==> config.mk <==
export PLATFORM = ihp-sg13g2
export DESIGN_NAME = alu_seq_ctrl
export DESIGN_NICKNAME = d
export VERILOG_FILES = /design/src/rtl/alu_seq_pkg.sv /design/src/rtl/alu_seq_cond.sv /design/src/rtl/alu_seq_ctrl.sv
export SDC_FILE = /design/constraint.sdc
export NUM_CORES = 1
export LEC_CHECK = 0
export ABC_CLOCK_PERIOD_IN_PS = 1600
export CAP_MARGIN = 20
export CELL_PAD_IN_SITES_DETAIL_PLACEMENT = 1
export CELL_PAD_IN_SITES_GLOBAL_PLACEMENT = 2
export CORE_MARGIN = 25
export CORE_UTILIZATION = 39
export CTS_BUF_LIST = sg13g2_buf_16
export CTS_CLUSTER_DIAMETER = 100
export DETAILED_ROUTE_END_ITERATION = 8
export DONT_BUFFER_PORTS = 1
export PLACE_DENSITY = 0.84
export REMOVE_ABC_BUFFERS = 1
export SLEW_MARGIN = 25
export SYNTH_ARGS = -nofsm -noshare
export SYNTH_HDL_FRONTEND = slang
export SYNTH_SLANG_ARGS = --single-unit
==> constraint.sdc <==
create_clock -name clk -period 1.6 [get_ports clk]
set_input_delay 0.24 -clock clk [delete_from_list [all_inputs] [get_ports clk]]
set_output_delay 0.24 -clock clk [all_outputs]
set_load 0.01 [all_outputs]
==> src/rtl/alu_seq_pkg.sv <==
// rtl/alu_seq_pkg.sv - shared encodings for the ALU sequencer
package alu_seq_pkg;

    typedef enum logic [1:0] {
        S_IDLE = 2'd0,
        S_READ = 2'd1,
        S_EXEC = 2'd2,
        S_WB   = 2'd3
    } state_t;

    localparam logic [1:0] COND_ALWAYS = 2'b00;
    localparam logic [1:0] COND_Z      = 2'b10;
    localparam logic [1:0] COND_C      = 2'b01;
    localparam logic [1:0] COND_NEVER  = 2'b11;

    localparam logic OP_ADD  = 1'b0;
    localparam logic OP_NAND = 1'b1;

endpackage

==> src/rtl/alu_seq_cond.sv <==
// rtl/alu_seq_cond.sv - write-enable decision from condition code and current flags
module alu_seq_cond
    import alu_seq_pkg::*;
(
    input  logic [1:0] cond,
    input  logic       flag_c,
    input  logic       flag_z,
    output logic       wr_ok
);

    // Select which flag (if any) gates the write-back
    always_comb begin
        wr_ok = 1'b0;
        case (cond)
            COND_ALWAYS: wr_ok = 1'b1;
            COND_Z:      wr_ok = flag_z;
            COND_C:      wr_ok = flag_c;
            COND_NEVER:  wr_ok = 1'b0;
            default:     wr_ok = 1'b0;
        endcase
    end

endmodule

==> src/rtl/alu_seq_ctrl.sv <==
// rtl/alu_seq_ctrl.sv - 4-cycle ADD/NAND sequencer; optional ALU_SEQ_SKIP_CNT_EN adds skip_cnt
module alu_seq_ctrl
    import alu_seq_pkg::*;
#(
    parameter int DATA_W = 16,
    parameter int REG_AW = 3,
    parameter int IMM_W  = 6
) (
    input  logic              clk,
    input  logic              rst_n,
    input  logic              instr_valid,
    output logic              instr_ready,
    input  logic              instr_op,
    input  logic [1:0]        instr_cond,
    input  logic              instr_imm,
    input  logic [REG_AW-1:0] instr_ra,
    input  logic [REG_AW-1:0] instr_rb,
    input  logic [REG_AW-1:0] instr_rc,
    input  logic [IMM_W-1:0]  instr_imm6,
    output logic [REG_AW-1:0] rf_ra_addr,
    output logic [REG_AW-1:0] rf_rb_addr,
    input  logic [DATA_W-1:0] rf_ra_data,
    input  logic [DATA_W-1:0] rf_rb_data,
    output logic [DATA_W-1:0] alu_in1,
    output logic [DATA_W-1:0] alu_in2,
    output logic              alu_op,
    input  logic [DATA_W-1:0] alu_out,
    input  logic              alu_carry,
    output logic              rf_wr_en,
    output logic [REG_AW-1:0] rf_wr_addr,
    output logic [DATA_W-1:0] rf_wr_data,
    output logic              flag_c,
    output logic              flag_z,
    output logic              done
`ifdef ALU_SEQ_SKIP_CNT_EN
    ,
    output logic [15:0]       skip_cnt
`endif
);

    state_t             state_q;
    logic               op_q;
    logic               imm_q;
    logic [1:0]         cond_q;
    logic [IMM_W-1:0]   imm6_q;
    logic [DATA_W-1:0]  result_q;
    logic               carry_q;
    logic               zero_q;
    logic               wr_q;
    logic               wr_ok;
    logic [DATA_W-1:0]  imm_ext;

    assign imm_ext    = {{(DATA_W-IMM_W){imm6_q[IMM_W-1]}}, imm6_q};
    assign alu_in1    = rf_ra_data;
    assign alu_in2    = imm_q ? imm_ext : rf_rb_data;
    assign alu_op     = op_q;
    assign rf_wr_data = result_q;

    // Condition is judged against the flags left by the previous instruction
    alu_seq_cond u_cond (
        .cond   (cond_q),
        .flag_c (flag_c),
        .flag_z (flag_z),
        .wr_ok  (wr_ok)
    );

    // Sequencer FSM: latch, read RF, execute, write back; all outputs registered
    always_ff @(posedge clk) begin
        if (!rst_n) begin
            state_q     <= S_IDLE;
            instr_ready <= 1'b1;
            rf_wr_en    <= 1'b0;
            done        <= 1'b0;
            flag_c      <= 1'b0;
            flag_z      <= 1'b0;
            op_q        <= OP_ADD;
            imm_q       <= 1'b0;
            cond_q      <= COND_ALWAYS;
            imm6_q      <= '0;
            rf_ra_addr  <= '0;
            rf_rb_addr  <= '0;
            rf_wr_addr  <= '0;
            result_q    <= '0;
            carry_q     <= 1'b0;
            zero_q      <= 1'b0;
            wr_q        <= 1'b0;
`ifdef ALU_SEQ_SKIP_CNT_EN
            skip_cnt    <= 16'd0;
`endif
        end else begin
            case (state_q)
                S_IDLE: begin
                    if (instr_valid) begin
                        op_q        <= instr_op;
                        imm_q       <= instr_imm;
                        // ADI is unconditional regardless of its cond field
                        cond_q      <= instr_imm ? COND_ALWAYS : instr_cond;
                        imm6_q      <= instr_imm6;
                        rf_ra_addr  <= instr_ra;
                        rf_rb_addr  <= instr_rb;
                        rf_wr_addr  <= instr_rc;
                        instr_ready <= 1'b0;
                        state_q     <= S_READ;
                    end
                end
                S_READ: begin
                    state_q <= S_EXEC;
                end
                S_EXEC: begin
                    result_q <= alu_out;
                    carry_q  <= alu_carry;
                    zero_q   <= (alu_out == '0);
                    wr_q     <= wr_ok;
                    rf_wr_en <= wr_ok;
                    done     <= 1'b1;
                    state_q  <= S_WB;
                end
                S_WB: begin
                    rf_wr_en    <= 1'b0;
                    done        <= 1'b0;
                    instr_ready <= 1'b1;
                    if (wr_q) begin
                        flag_z <= zero_q;
                        if (op_q == OP_ADD) begin
                            flag_c <= carry_q;
                        end
                    end
`ifdef ALU_SEQ_SKIP_CNT_EN
                    else begin
                        skip_cnt <= skip_cnt + 16'd1;
                    end
`endif
                    state_q <= S_IDLE;
                end
                default: begin
                    state_q <= S_IDLE;
                end
            endcase
        end
    end

endmodule

==> ihp-sg13g2_excerpts/config.mk <==
# From ihp-sg13g2/config.mk (excerpt)
# A value set with ?= is a default, which the design's own settings replace.
export DONT_USE_CELLS += \
sg13g2_lgcp_1 \
sg13g2_sighold \
sg13g2_slgcp_1 \
sg13g2_dfrbp_2
export CORE_MARGIN ?= 17.5
export PLACE_DENSITY ?= 0.65
export MIN_ROUTING_LAYER    ?= Metal2
export MAX_ROUTING_LAYER    ?= Metal5
==> ihp-sg13g2_excerpts/tech.lef <==
# From ihp-sg13g2/lef/sg13g2_tech.lef (excerpt)
LAYER Metal1
  TYPE ROUTING ;
  DIRECTION HORIZONTAL ;
  PITCH 0.42 ;
  WIDTH 0.16 ;
END Metal1
LAYER Metal2
  TYPE ROUTING ;
  DIRECTION VERTICAL ;
  PITCH 0.48 ;
  WIDTH 0.20 ;
END Metal2
LAYER Metal3
  TYPE ROUTING ;
  DIRECTION HORIZONTAL ;
  PITCH 0.42 ;
  WIDTH 0.20 ;
END Metal3
LAYER Metal4
  TYPE ROUTING ;
  DIRECTION VERTICAL ;
  PITCH 0.48 ;
  WIDTH 0.20 ;
END Metal4
LAYER Metal5
  TYPE ROUTING ;
  DIRECTION HORIZONTAL ;
  PITCH 0.42 ;
  WIDTH 0.20 ;
END Metal5
# From ihp-sg13g2/lef/sg13g2_stdcell.lef (excerpt)
SITE CoreSite
  CLASS CORE ;
  SIZE 0.48 BY 3.78 ;
END CoreSite
==> ihp-sg13g2_excerpts/setRC.tcl <==
# From ihp-sg13g2/setRC.tcl (excerpt)
# kohm/um and pF/um, for estimates until the routed wires are extracted.
set_layer_rc -layer Metal2 -resistance 2.53519E-03 -capacitance 1.69121E-04
set_layer_rc -layer Metal3 -resistance 1.54329E-03 -capacitance 1.82832E-04
set_layer_rc -layer Metal4 -resistance 6.31424E-04 -capacitance 1.66454E-04
set_layer_rc -layer Metal5 -resistance 6.84051E-04 -capacitance 8.57431E-05
set_wire_rc -signal -resistance 2.07259E-03 -capacitance 1.73072E-04
set_wire_rc -clock -resistance 2.48603E-03 -capacitance 1.44812E-04
==> ihp-sg13g2_excerpts/cells.lib <==
/* Parts of the Liberty data used for synthesis and timing (excerpt, values as in the source). It
   holds, for a selection of cell families, the type with the most total area after synthesis of the
   first run. Some cells of the worst setup path after synthesis of the first run are included.
   Delay tables are given for some arcs of that path. Further tables are examples, with their first
   few index points only. Everything else is left out. */
/* ihp-sg13g2/lib/sg13g2_stdcell_typ_1p20V_25C.lib */
library (sg13g2_stdcell_typ_1p20V_25C) {
  delay_model : table_lookup;
  capacitive_load_unit (1,pf);
  leakage_power_unit : "1pW";
  time_unit : "1ns";
  voltage_unit : "1V";
  nom_temperature : 25;
  nom_voltage : 1.2;
  operating_conditions (sg13g2_stdcell_typ_1p20V_25C) {
    process : 1;
    temperature : 25;
    voltage : 1.2;
  }
  power_lut_template (POWER_7x7ds1) {
    variable_1 : input_transition_time;
    variable_2 : total_output_net_capacitance;
  }
  lu_table_template (TIMING_DELAY_7x7ds1) {
    variable_1 : input_net_transition;
    variable_2 : total_output_net_capacitance;
  }
  power_lut_template (passive_POWER_7x1ds1) {
    variable_1 : input_transition_time;
  }
  cell (sg13g2_a21oi_1) {
    area : 9.072;
    cell_leakage_power : 114.477;
    pin (Y) {
      direction : "output";
      function : "!((A1*A2)+B1)";
      max_capacitance : 0.3;
    }
    pin (A1) {
      direction : "input";
      capacitance : 0.00301392;
    }
    pin (A2) {
      direction : "input";
      capacitance : 0.00304949;
    }
    pin (B1) {
      direction : "input";
      capacitance : 0.00287829;
    }
  }
  cell (sg13g2_and2_1) {
    area : 9.072;
    pin (X) {
      direction : "output";
      function : "(A*B)";
      max_capacitance : 0.3;
      timing () {
        related_pin : "B";
        timing_sense : positive_unate;
        timing_type : combinational;
        cell_fall (TIMING_DELAY_7x7ds1) {
          index_1 ("0.0186, 0.0966, 0.174, 0.3294, 0.6408, 1.263, 2.5074");
          index_2 ("0.001, 0.0234, 0.039, 0.0648, 0.108, 0.18, 0.3");
          values ( \
            "0.0614448, 0.117965, 0.153018, 0.210706, 0.306659, 0.466508, 0.732921", \
            "0.0973659, 0.155017, 0.190214, 0.247848, 0.344, 0.503835, 0.770086", \
            "0.120862, 0.179861, 0.215178, 0.272913, 0.36892, 0.528953, 0.795142", \
            "0.154212, 0.216689, 0.252002, 0.309939, 0.406068, 0.566132, 0.832455", \
            "0.199945, 0.269128, 0.304506, 0.362277, 0.458214, 0.618285, 0.88465", \
            "0.256306, 0.336777, 0.373573, 0.431159, 0.526749, 0.68673, 0.952606", \
            "0.325908, 0.424188, 0.463893, 0.524454, 0.62005, 0.77953, 1.04597" \
          );
        }
      }
    }
    pin (A) {
      direction : "input";
      capacitance : 0.00254256;
    }
    pin (B) {
      direction : "input";
      capacitance : 0.00253612;
    }
  }
  cell (sg13g2_dfrbpq_1) {
    area : 48.9888;
    cell_leakage_power : 510.516;
    pin (Q) {
      direction : "output";
      function : "IQ";
      max_capacitance : 0.3;
    }
    pin (CLK) {
      direction : "input";
      capacitance : 0.00276968;
      internal_power () {
        rise_power (passive_POWER_7x1ds1) {
          index_1 ("0.0186, 0.0966, 0.174");
          values ( \
            "0.0110468, 0.0106605, 0.0106869" \
          );
        }
      }
    }
    pin (D) {
      direction : "input";
      capacitance : 0.00141962;
    }
    pin (RESET_B) {
      direction : "input";
      capacitance : 0.00508666;
    }
    ff (IQ,IQN) {
      clear : "RESET_B'";
      clocked_on : "CLK";
      next_state : "D";
    }
  }
  cell (sg13g2_inv_2) {
    area : 7.2576;
    pin (Y) {
      direction : "output";
      function : "!(A)";
      max_capacitance : 0.6;
      timing () {
        related_pin : "A";
        timing_sense : negative_unate;
        timing_type : combinational;
        cell_fall (TIMING_DELAY_7x7ds1) {
          index_1 ("0.0186, 0.0966, 0.174, 0.3294, 0.6408, 1.263, 2.5074");
          index_2 ("0.001, 0.0468, 0.078, 0.1296, 0.216, 0.36, 0.6");
          values ( \
            "0.0173028, 0.0716669, 0.106156, 0.163123, 0.258475, 0.417396, 0.68226", \
            "0.0342181, 0.117249, 0.15504, 0.213225, 0.308645, 0.46743, 0.732307", \
            "0.0429622, 0.15119, 0.195612, 0.259395, 0.357625, 0.516723, 0.781222", \
            "0.0539328, 0.201876, 0.259013, 0.336465, 0.4471, 0.613105, 0.878538", \
            "0.0687964, 0.27678, 0.354385, 0.456963, 0.594909, 0.787725, 1.07158", \
            "0.0883517, 0.380479, 0.491683, 0.632519, 0.819937, 1.06572, 1.40555", \
            "0.113438, 0.515765, 0.676644, 0.88139, 1.14059, 1.48104, 1.92428" \
          );
        }
      }
    }
    pin (A) {
      direction : "input";
      capacitance : 0.00567488;
    }
  }
  cell (sg13g2_nand2_1) {
    area : 7.2576;
    cell_leakage_power : 81.2456;
    pin (Y) {
      direction : "output";
      function : "!(A*B)";
      max_capacitance : 0.3;
      internal_power () {
        related_pin : "B";
        rise_power (POWER_7x7ds1) {
          index_1 ("0.0186, 0.0966, 0.174");
          index_2 ("0.001, 0.0234, 0.039");
          values ( \
            "0.00191815, 0.00206323, 0.00203896", \
            "0.00176814, 0.00192937, 0.00193448", \
            "0.00188254, 0.00186873, 0.00190522" \
          );
        }
      }
    }
    pin (A) {
      direction : "input";
      capacitance : 0.00288593;
    }
    pin (B) {
      direction : "input";
      capacitance : 0.00297812;
    }
  }
  cell (sg13g2_nor3_2) {
    area : 16.3296;
    pin (Y) {
      direction : "output";
      function : "!(A+B+C)";
      max_capacitance : 0.6;
      timing () {
        related_pin : "C";
        timing_sense : negative_unate;
        timing_type : combinational;
        cell_rise (TIMING_DELAY_7x7ds1) {
          index_1 ("0.0186, 0.0966, 0.174, 0.3294, 0.6408, 1.263, 2.5074");
          index_2 ("0.001, 0.0468, 0.078, 0.1296, 0.216, 0.36, 0.6");
          values ( \
            "0.0462979, 0.253526, 0.390759, 0.617562, 0.997037, 1.62928, 2.68308", \
            "0.0695274, 0.282839, 0.420789, 0.648393, 1.02916, 1.66096, 2.71514", \
            "0.0837911, 0.313448, 0.451341, 0.678827, 1.05892, 1.69223, 2.74592", \
            "0.103388, 0.372808, 0.514885, 0.74282, 1.1224, 1.75539, 2.80949", \
            "0.131708, 0.469908, 0.631673, 0.872589, 1.25616, 1.88833, 2.94145", \
            "0.171893, 0.606864, 0.806901, 1.08925, 1.50625, 2.1514, 3.20189", \
            "0.229713, 0.794729, 1.05377, 1.40776, 1.91268, 2.63493, 3.73142" \
          );
        }
      }
    }
    pin (A) {
      direction : "input";
      capacitance : 0.00575969;
    }
    pin (B) {
      direction : "input";
      capacitance : 0.0057518;
    }
    pin (C) {
      direction : "input";
      capacitance : 0.00557185;
    }
  }
}
# == Word level (Yosys, flattened, before mapping) ==
# Cells that the tools add are included.
# word_totals
ff_bits,45
out_inout_bits,63
wordCells,43
# op_classes
n_eq_ne,7
n_mux,9
n_bitwise,1
reduce_logical,9
# ops
operator,count
$logic_not A16 Y1,1
$mux W16,1
$eq A2 B2 Y1 const B,4
$pmux W2 S4,1
$pmux W1 S2,3
$reduce_and A2 Y1,3
$eq A2 B1 Y1 const B,2
$logic_not A2 Y1,2
$mux W2,2
$pmux W1 S4,1
$reduce_bool A2 Y1,2
$reduce_and A3 Y1,1
$ne A2 B2 Y1 const B,1
$mux W1,1
$not A1 Y1,1

# == Depth between registers and ports, before layout ==
# Gate-level depths: netlist of the first run.
# logic_depth
word_depth,3
ltp_mapped,5
ltp_nobuf,4

# == By module ==
# Synthesis of the first run repeated with hierarchy kept, for this count alone.
# unflattened
cells_unflattened,260
area_unflattened_um2,4314.6
# by_module_without_submodules
mod,instances,cells_per_inst,area_per_inst_um2
alu_seq_ctrl,1,257,4289.2
alu_seq_cond,1,3,25.4

# == Worst setup path before layout of the first run ==
# OpenSTA, ideal clock, no wires.
# synth_path
path_kind,input-to-reg
startpoint,input port instr_valid
endpoint,register op_q (netlist: alu_op)
setup_ns,0.117
arrival_time_ns,0.834
required_ns,1.483
setup_slack_ns,0.650
path_stages,4
path_buffers,0
path_cell_list,inv_2 nor3_2 mux2_2 and2_1
# synth_between
elab_chain_cells,1
# synth_rtl
element,line,text
"start, declared",alu_seq_ctrl.sv:11,"input logic instr_valid,"
$reduce_and A2 Y1 (no line),n/a,
"end signal, assigned",alu_seq_ctrl.sv:94,op_q <= instr_op;
"end, declared",alu_seq_ctrl.sv:42,logic op_q;
# Every way passes these cells.
# A chain may end at the register's enable or synchronous reset.

# == Worst setup path after layout of the first run ==
# layout_path
startpoint,register state_q[1]
endpoint,register result_q[11] (netlist: rf_wr_data[11])
# layout_between
elab_chain_cells,1
# layout_rtl
element,line,text
"start, declared",alu_seq_ctrl.sv:41,state_t state_q;
"start signal, assigned",alu_seq_ctrl.sv:70,state_q <= S_IDLE;
"start signal, assigned",alu_seq_ctrl.sv:103,state_q <= S_READ;
"start signal, assigned",alu_seq_ctrl.sv:107,state_q <= S_EXEC;
$eq A2 B2 Y1,alu_seq_ctrl.sv:91,case (state_q)
"end signal, assigned",alu_seq_ctrl.sv:110,result_q <= alu_out;
"end, declared",alu_seq_ctrl.sv:46,logic [DATA_W-1:0] result_q;
# Every way passes these cells.

# == Cells and area after synthesis of the first run, for the excerpt's cell types ==
# synth_cell_usage
lib_cell,count,total_area_um2
dfrbpq_1,45,2204.5
nand2_1,56,406.4
a21oi_1,38,344.7
and2_1,4,36.3
nor3_2,1,16.3
inv_2,1,7.3
types not in the excerpt (15),104,979.7
total,249,3995.2

# == Worst setup path after synthesis of the first run, arc by arc ==
# OpenSTA, ideal clock, no wires.
# synth_launch
path_kind,input-to-reg
port_arrival_ns,0.2400
# synth_arcs
lib_cell,arc,edge_in_out,input_slew_ns,fanout,load_pF,arc_delay_ns
inv_2,A -> Y,rise -> fall,0.0000,1,0.0054,0.0178
nor3_2,C -> Y,fall -> rise,0.0115,9,0.0482,0.2570
mux2_2,S -> X,rise -> fall,0.3302,1,0.0025,0.2479
and2_1,B -> X,fall -> fall,0.0369,1,0.0014,0.0710
# synth_capture
arrival_time_ns,0.8338
required_ns,1.4833
setup_slack_ns,0.6495

==> results of run 1 <==
-- synthesized netlist by cell type --
| master | number | share of area, % |
|---|---|---|
| inv_1 | 14 | 1.9 |
| a22oi_1 | 2 | 0.54 |
| nand2b_1 | 18 | 4.1 |
| o21ai_1 | 14 | 3.2 |
| nand2_1 | 56 | 10 |
| nand3_1 | 3 | 0.68 |
| buf_8 | 3 | 1.8 |
| tiehi | 1 | 0.18 |
| a21oi_1 | 38 | 8.6 |
| nor3_1 | 3 | 0.68 |
| mux2_1 | 6 | 2.7 |
| nor4_1 | 3 | 0.82 |
| nor2b_1 | 2 | 0.45 |
| buf_1 | 26 | 4.7 |
| nor2_1 | 5 | 0.91 |
| dfrbpq_1 | 45 | 55 |
| mux2_2 | 3 | 1.5 |
| nor3_2 | 1 | 0.41 |
| buf_4 | 1 | 0.36 |
| inv_2 | 1 | 0.18 |
| and2_1 | 4 | 0.91 |
-- cells by family (layout without fill, tap and decap cells) --
family	after synthesis	in the layout
multiplexers	9	9
flip-flops	45	45
buffers and inverters	45	45
AO/OA/AOI/OAI	54	54
AND/OR/NAND/NOR	95	95
other	1	45
-- worst max-delay path by stage --
stage | end | slack (ps) | depth (start not counted)
final | rf_wr_data[11] | 530 | 5
after detailed placement | rf_ra_addr[2] | 530 | 5
after CTS | rf_rb_addr[1] | 510 | 5
after floorplan | alu_op | 350 | 4
after global placement | rf_ra_addr[2] | 540 | 5
after global routing | rf_wr_data[6] | 380 | 5
-- final cells by class --
cell class | instances | share of cell area, %
Sequential cell | 45 | 47.97
Multi-Input combinational cell | 158 | 31.03
Clock buffer | 9 | 8.883
Tie cell | 45 | 7.106
Timing Repair Buffer | 18 | 2.842
Inverter | 15 | 1.816
Clock inverter | 3 | 0.3553
-- power groups by stage --
stage,Combinational (W),Clock [W],Sequential (W)
final,0.000169,0.00117,0.00164
after detailed placement,0.000170,0,0.00166
after floorplan,0.000126,0,0.00164
after global routing,0.000195,0.00124,0.00165
after CTS,0.000171,0.00120,0.00165
after global placement,0.000166,0,0.00166
-- registers in the layout (all words and copies together), names as in the netlist --
register,cells
alu_op,1
carry_q,1
cond_q,2
done,1
flag_c,1
flag_z,1
imm6_q,6
imm_q,1
instr_ready,1
rf_ra_addr,3
rf_rb_addr,3
rf_wr_addr,3
rf_wr_data,16
rf_wr_en,1
state_q,2
wr_q,1
zero_q,1
-- per-stage QoR --
step | util (%) | power, W | cell area, um2 | setup slack, ps
6_report | 46.61 | 0.002984 | 4596 | 529.2
2_1_floorplan | - | 0.001769 | 4041 | 349.6
5_1_grt | 46.61 | 0.003085 | 4596 | 379.3
4_1_cts | 46.61 | 0.003015 | 4596 | 511.6
3_5_place_dp | 42.31 | 0.001827 | 4171 | 525.1
3_3_place_gp | 42.31 | 0.001821 | 4171 | 539.1
-- critical path: stages, from the launching register on --
cell	delay, ps
dfrbpq_1	230
inv_1	100
nor2_1	220
buf_1	220
nand2_1	100
a21oi_1	70
-- per-layer routing --
layer,vias to the layer above,track usage [%],wire length (um)
Metal5,-,0,0
Metal2,748,13.75,4823
Metal4,0,0,0
Metal3,0,10.05,4764
Metal1,875,-,-
==> impl_metrics.csv, run 1 <==
group,metric,value,unit
placement,gp_congestion,0.5579,
sta,fanout_violations,0,
sta,post-route-period-util,66.93,%
sta,fin_crit,1071,ps
route,vias_per_cell,5.539,
critical_path,reg2reg_to,"rf_wr_data[11]",
sta,slew_headroom,90.25,%
yosys,yosysWarnings,1,
route,drc,0,
floorplan,die_height,151.2,um
yosys,synth_xor_area_share,0,%
clocking,cts.clk_slew.worst_paths,20,ps
finish,drive_gt1_share,4.778,%
power,p_sw_share,16.47,%
clocking,cts_resized,0,
yosys,ys_ff_latch,45,
route,routed_wl,9588,um
yosys,synth-simple-area-share,19.12,%
sta,slew_viol_final,0,
placement,dp_hpwl,7975,um
min_path,min_path_cells,1,
clocking,hold_buffers,0,
sta,fmax,933.9,MHz
power,p_clk_share,39.3,%
floorplan,io_pins,134,
floorplan,rows,26,
power,ir_drop,8.623,mV
clocking,cts.path.max_buffers,2,
clocking,postCtsSetupBuffers,0,
finish,multi_input_area,1426,um2
grt,track_usage,5.856,%
finish,fillers,679,
finish,area_delta_synth_final,15.03,%
sta,hold_ws,154.8,ps
grt,grt_max_degree,9,
finish,final_cell_mix,"nand2_1 (56), dfrbpq_1 (45), tiehi (45)",
finish,diodes,0,
critical_path,endpoint_kind,"register",
critical_path,startpoint_type,"register",
sta,grt_setup_unrepaired,"false",
power,switchingPower,0.0004913,W
clocking,cts_tree,"done",
power,p_comb_share,5.7,%
power,seqPwrFrac,55.0,%
floorplan,initial_utilization,40.52,%
critical_path,crit_type,"register to register",
floorplan,tap-cell-count,0,
yosys,postSynthAreaPerCell,16.05,um2
route,antenna_left,0,
sta,skew,1.995,ps
finish,seq_area,2205,um2
clocking,clk_latency,160,ps
sta,final-hold-violation-count,0,
yosys,synth_compound_area_share,12.35,%
sta,setup_tns,0,ps
route,dr.pass1.iters,4,
placement,io_buffer_count,0,
yosys,synth_area,3995,um2
yosys,postSynthCellCount,249,
grt,grt_pass1_vias,1847,
min_path,worstHoldEndpoint,"instr_ready",
route,vias,1623,
grt,grt_pass1_wl,14240,um
yosys,synth-seq-area-share,55.18,%
placement,place_inst,281,
sta,worst_pin_slew,244.4,ps
critical_path,rrSetupSlack,530,ps
route,wl_per_cell,32.72,um
power,internal_power,0.002492,W
critical_path,critPathMaxFanout,8,
finish,fin_cells,293,
yosys,synth_comb_area_leader,"simple AND/OR/NAND/NOR gates",
finish,final_common_cell,"nand2_1",
clocking,root_buffer,"buf_16",
clocking,htree_levels,3,
grt,antenna_found_initial,0,
critical_path,crit_required,1630,ps
run_status,status,"finished clean",
yosys,synth_mux_area_share,4.224,%
floorplan,dieArea,22870,um2
floorplan,core-area,9859,um2
route,first_iter_violations,71,
critical_path,critPathLaunch,"state_q[1]",
power,leakagePower,321.9,nW
power,p_per_area,649.2,nW/um2
grt,grt-ovfl-total,0,
yosys,synth_cell_types,21,
min_path,hold_class,"input port to register",
critical_path,r2r_cells,5,
floorplan,die_w,151.2,um
run,cap_viol_max_count,0,
clocking,cts_buffers,9,
clocking,clock_sinks,45,
min_path,min_from,"rst_n",
critical_path,arrival,1110,ps
sta,setup_viol_count_final,0,
critical_path,rr_startpoint,"state_q[1]",
finish,nNetsFinal,363,
No activity file was read; power rests on OpenSTA's default activity.
==> inputs of run 2 (changes only) <==
--- a/config.mk
+++ b/config.mk
@@ -5,17 +5,17 @@
 export SDC_FILE = /design/constraint.sdc
 export NUM_CORES = 1
 export LEC_CHECK = 0
-export ABC_CLOCK_PERIOD_IN_PS = 1600
+export ABC_CLOCK_PERIOD_IN_PS = 1100
 export CAP_MARGIN = 20
 export CELL_PAD_IN_SITES_DETAIL_PLACEMENT = 1
 export CELL_PAD_IN_SITES_GLOBAL_PLACEMENT = 2
 export CORE_MARGIN = 25
-export CORE_UTILIZATION = 39
+export CORE_UTILIZATION = 36
 export CTS_BUF_LIST = sg13g2_buf_16
 export CTS_CLUSTER_DIAMETER = 100
 export DETAILED_ROUTE_END_ITERATION = 8
 export DONT_BUFFER_PORTS = 1
-export PLACE_DENSITY = 0.84
+export PLACE_DENSITY = 0.78
 export REMOVE_ABC_BUFFERS = 1
 export SLEW_MARGIN = 25
 export SYNTH_ARGS = -nofsm -noshare
==> constraint.sdc (replaced) <==
create_clock -name clk -period 1.1 [get_ports clk]
set_input_delay 0.165 -clock clk [delete_from_list [all_inputs] [get_ports clk]]
set_output_delay 0.165 -clock clk [all_outputs]
set_load 0.01 [all_outputs]
==> impl_metrics.csv, run 2 (synthesis gave the netlist of run 1 again) <==
group,metric,value,unit
clocking,root_buffer,"buf_16",
route,vias,1614,
critical_path,startpoint_type,"register",
route,drc,0,
finish,diodes,0,
critical_path,path_cells,"buf_1, mux2_1",
grt,antenna_found_initial,0,
run_status,status,"finished clean",
route,routed_wl,9385,um
floorplan,initial_utilization,37.41,%
sta,skew,2.638,ps
run,cap_viol_max_count,0,
critical_path,endpoint_kind,"output port",
finish,utilization,43.51,%
sta,fanout_violations,0,
finish,fin_area,4647,um2
placement,dp_hpwl,7886,um
clocking,clk_latency,160,ps
clocking,clock_sinks,45,
critical_path,crit_required,940,ps
critical_path,cpPeakStageDelay,230,ps
finish,largest_reg_flops,16,
sta,slew_viol_final,0,
critical_path,worst-path-buf-inv,1,
placement,dp_slack,120.8,ps
sta,post-route-period-util,89.54,%
clocking,postCtsSetupBuffers,0,
sta,fmax,1015,MHz
clocking,cts_buffers,9,
route,vias_per_cell,5.434,
sta,setup_ws,115.1,ps
finish,nNetsFinal,367,
grt,grt_max_degree,9,
floorplan,io_pins,134,
sta,fin_crit,984.9,ps
placement,placed_cell_area,4222,um2
placement,place_inst,285,
grt,track_usage,5.284,%
critical_path,critPathMaxFanout,8,
clocking,htree_levels,3,
power,ir_drop,6.050,mV
critical_path,arrival,820,ps
sta,setup_viol_count_final,0,
grt,grt-ovfl-total,0,
floorplan,dieArea,24130,um2
floorplan,tap-cell-count,0,
clocking,hold_buffers,0,
min_path,hold_class,"input port to register",
grt,grt_pass1_vias,1762,
clocking,cts_tree,"done",
route,first_iter_violations,69,
floorplan,die_w,155.3,um
finish,final_cell_mix,"nand2_1 (56), dfrbpq_1 (45), tiehi (45)",
critical_path,crit_family,"flip-flops",
finish,drive_gt1_share,6.061,%
placement,io_buffer_count,0,
clocking,cts.clk_slew.worst_paths,20,ps
placement,gp_congestion,0.5746,
floorplan,die_height,155.3,um
finish,area_delta_synth_final,16.30,%
floorplan,rows,27,
floorplan,core-area,10680,um2
clocking,cts.path.max_buffers,2,
power,leakagePower,371.0,nW
finish,fin_cells,297,
route,wl_per_cell,31.60,um
sta,worst_pin_slew,199.7,ps
sta,hold_ws,78.24,ps
critical_path,crit_type,"register to output port",
sta,slew_headroom,92.03,%
finish,final_common_cell,"nand2_1",
route,dr.pass1.iters,4,
route,antenna_left,0,
grt,grt_pass1_wl,13540,um
critical_path,cp_slowest_cell,"dfrbpq_1",
sta,grt_setup_unrepaired,"false",
power,p_per_area,935.9,nW/um2
sta,final-hold-violation-count,0,
clocking,cts_resized,0,
run 2: changes by cell type in the layout (fill, tap and decap cells not counted):
cell,before,now
buf_2,0,3
buf_8,0,1
run 2: routing by layer:
metal | up-vias | wire (um) | GRT usage (%)
Metal1 | 888 | - | -
Metal4 | 0 | 67 | 0
Metal3 | 12 | 4731 | 9.456
Metal5 | - | 0 | 0
Metal2 | 714 | 4586 | 11.91
run 2: area by class of cell:
cell class	count	area (um2)
clock buffers	9	408.2
flip-flops and latches	45	2205
repair buffers	22	181.4
tie cells	45	326.6
clock inverters	3	16.33
inverters	15	83.46
multi-input cells	158	1426
fillers	752	6033
run 2: report_power, final:
part           internal, W  total [W]  switching (W)
combinational     0.000108   0.000257       0.000149
sequential         0.00233    0.00239      0.0000568
clock              0.00120    0.00170       0.000508
run 2: metrics by stage:
stage | TNS (ps) | total power (W)
final | 0 | 0.004349
after global routing | 0 | 0.004497
after CTS | 0 | 0.004392
after detailed placement | 0 | 0.002669
after floorplan | -998.9 | 0.002572
after global placement | 0 | 0.002661
run 2: path summary, 6_finish.rpt:
| kind | cells past startpoint | end | start | slack [ps] |
|---|---|---|---|---|
| max | 2 | alu_in2[3] | imm_q | 120 |
| min | 1 | instr_ready | rst_n | 80 |
| max reg2reg | 6 | carry_q | state_q[1] | 130 |
| min reg2reg | 2 | zero_q | zero_q | 300 |
==> inputs of run 3 (changes only) <==
--- a/config.mk
+++ b/config.mk
@@ -9,7 +9,6 @@
 export CAP_MARGIN = 20
 export CELL_PAD_IN_SITES_DETAIL_PLACEMENT = 1
 export CELL_PAD_IN_SITES_GLOBAL_PLACEMENT = 2
-export CORE_MARGIN = 25
 export CORE_UTILIZATION = 36
 export CTS_BUF_LIST = sg13g2_buf_16
 export CTS_CLUSTER_DIAMETER = 100
==> impl_metrics.csv, run 3 (synthesis gave the netlist of run 1 again) <==
group,metric,value,unit
power,p_clk_share,39.2,%
critical_path,crit_family,"flip-flops",
finish,final_common_cell,"nand2_1",
finish,drive_gt1_share,7.047,%
floorplan,core-area,10680,um2
route,antenna_left,0,
critical_path,endpoint_kind,"output port",
finish,fin_cells,298,
route,vias_per_cell,5.409,
sta,slew_viol_final,0,
floorplan,initial_utilization,37.41,%
power,seqPwrFrac,54.6,%
clocking,clk_latency,160,ps
sta,final-hold-violation-count,0,
finish,nNetsFinal,368,
power,switchingPower,0.0007215,W
placement,io_buffer_count,0,
power,p_per_area,930.7,nW/um2
sta,skew,1.850,ps
grt,antenna_found_initial,0,
grt,top_usage_layer,"Metal2",
floorplan,die_height,140.3,um
finish,final_cell_mix,"nand2_1 (55), dfrbpq_1 (45), tiehi (45)",
route,first_iter_violations,84,
run_status,status,"finished clean",
grt,grt-ovfl-total,0,
power,leakagePower,371.0,nW
grt,track_usage,6.048,%
route,drc,0,
clocking,cts_tree,"done",
run,cap_viol_max_count,0,
min_path,hold_class,"input port to register",
clocking,postCtsSetupBuffers,0,
grt,grt_pass1_wl,12850,um
grt,grt_use_metal4,0,%
critical_path,cpPeakStageDelay,250,ps
placement,gp_congestion,0.5247,
sta,setup_viol_count_final,0,
route,vias,1612,
clocking,cts.clk_slew.worst_paths,20,ps
clocking,clock_sinks,45,
clocking,root_buffer,"buf_16",
sta,hold_ws,69.32,ps
floorplan,dieArea,19700,um2
route,routed_wl,8539,um
critical_path,crit_type,"register to output port",
sta,slew_headroom,92.10,%
critical_path,arrival,850,ps
sta,fmax,987.1,MHz
sta,grt_setup_unrepaired,"false",
sta,fanout_violations,0,
floorplan,io_pins,134,
floorplan,tap-cell-count,0,
route,wl_per_cell,28.65,um
clocking,htree_levels,3,
finish,diodes,0,
power,p_comb_share,6.1,%
sta,setup_tns,0,ps
finish,area_delta_synth_final,17.53,%
route,dr.pass1.iters,2,
sta,worst_pin_slew,198.2,ps
floorplan,die_w,140.3,um
grt,grt_pass1_vias,1785,
critical_path,critPathMaxFanout,8,
grt,grt_max_degree,9,
finish,utilization,43.97,%
floorplan,rows,27,
sta,fin_crit,1013,ps
grt,use_metal3,10.25,%
placement,dp_hpwl,7058,um
finish,largest_reg_flops,16,
clocking,cts_buffers,9,
grt,grt.metal2_usage,14.39,%
critical_path,crit_required,940,ps
clocking,hold_buffers,0,
power,ir_drop,5.004,mV
critical_path,startpoint_type,"register",
clocking,cts_resized,0,
clocking,cts.path.max_buffers,2,
critical_path,cp_slowest_cell,"dfrbpq_1",
placement,place_inst,286,
critical_path,worst-path-buf-inv,1,
sta,post-route-period-util,92.10,%
power,internal_power,0.003648,W
critical_path,path_cells,"buf_1, mux2_1",
power,p_sw_share,16.51,%
run 3: changes by cell type in the layout (fill, tap and decap cells not counted):
cell / previous run / this run
buf_1: 18 / 17
nand2_2: 0 / 1
buf_2: 3 / 2
buf_4: 0 / 1
buf_8: 1 / 3
nand2_1: 56 / 55
run 3: routing by layer:
layer,up-vias,wire [um]
Metal1,887,-
Metal2,725,4329
Metal3,0,4210
Metal4,0,0
Metal5,-,0
run 3: final timing paths:
check / start / to / slack, ps / cells after the start
max: imm_q / alu_in2[2] / 90 / 2
min: rst_n / instr_ready / 70 / 1
max reg2reg: state_q[1] / rf_wr_data[10] / 130 / 5
min reg2reg: zero_q / zero_q / 290 / 2
run 3: worst reg2reg max path: stages (launching register included):
cell	delay [ps]
dfrbpq_1	230
inv_1	100
nor2_1	150
buf_1	210
nand2_1	90
a21oi_1	70
run 3: per-stage QoR:
stage / setup slack (ps) / power (W) / cell area [um2]
6_report: 86.95 / 0.004370 / 4696
5_1_grt: 7.057 / 0.004509 / 4696
4_1_cts: 52.15 / 0.004408 / 4692
3_5_place_dp: 142.4 / 0.002678 / 4267
3_3_place_gp: 149.7 / 0.002672 / 4267
2_1_floorplan: -136.4 / 0.002572 / 4041
run 3: final cells by class:
cell class                 instances  area, um2
sequential                        45       2205
tie                               45      326.6
clock inverter                     3      16.33
multi-input combinational        158       1430
clock buffer                       9      408.2
fill                             751       5984
inverter                          15      83.46
timing repair buffer              23      226.8
run 3: power by group through the flow:
stage	Clock [W]	Combinational [W]	Sequential, W
after global routing	0.00181	0.000307	0.00240
after global placement	0	0.000267	0.00241
after detailed placement	0	0.000272	0.00241
final	0.00172	0.000268	0.00239
after floorplan	0	0.000183	0.00239
after CTS	0.00174	0.000273	0.00239
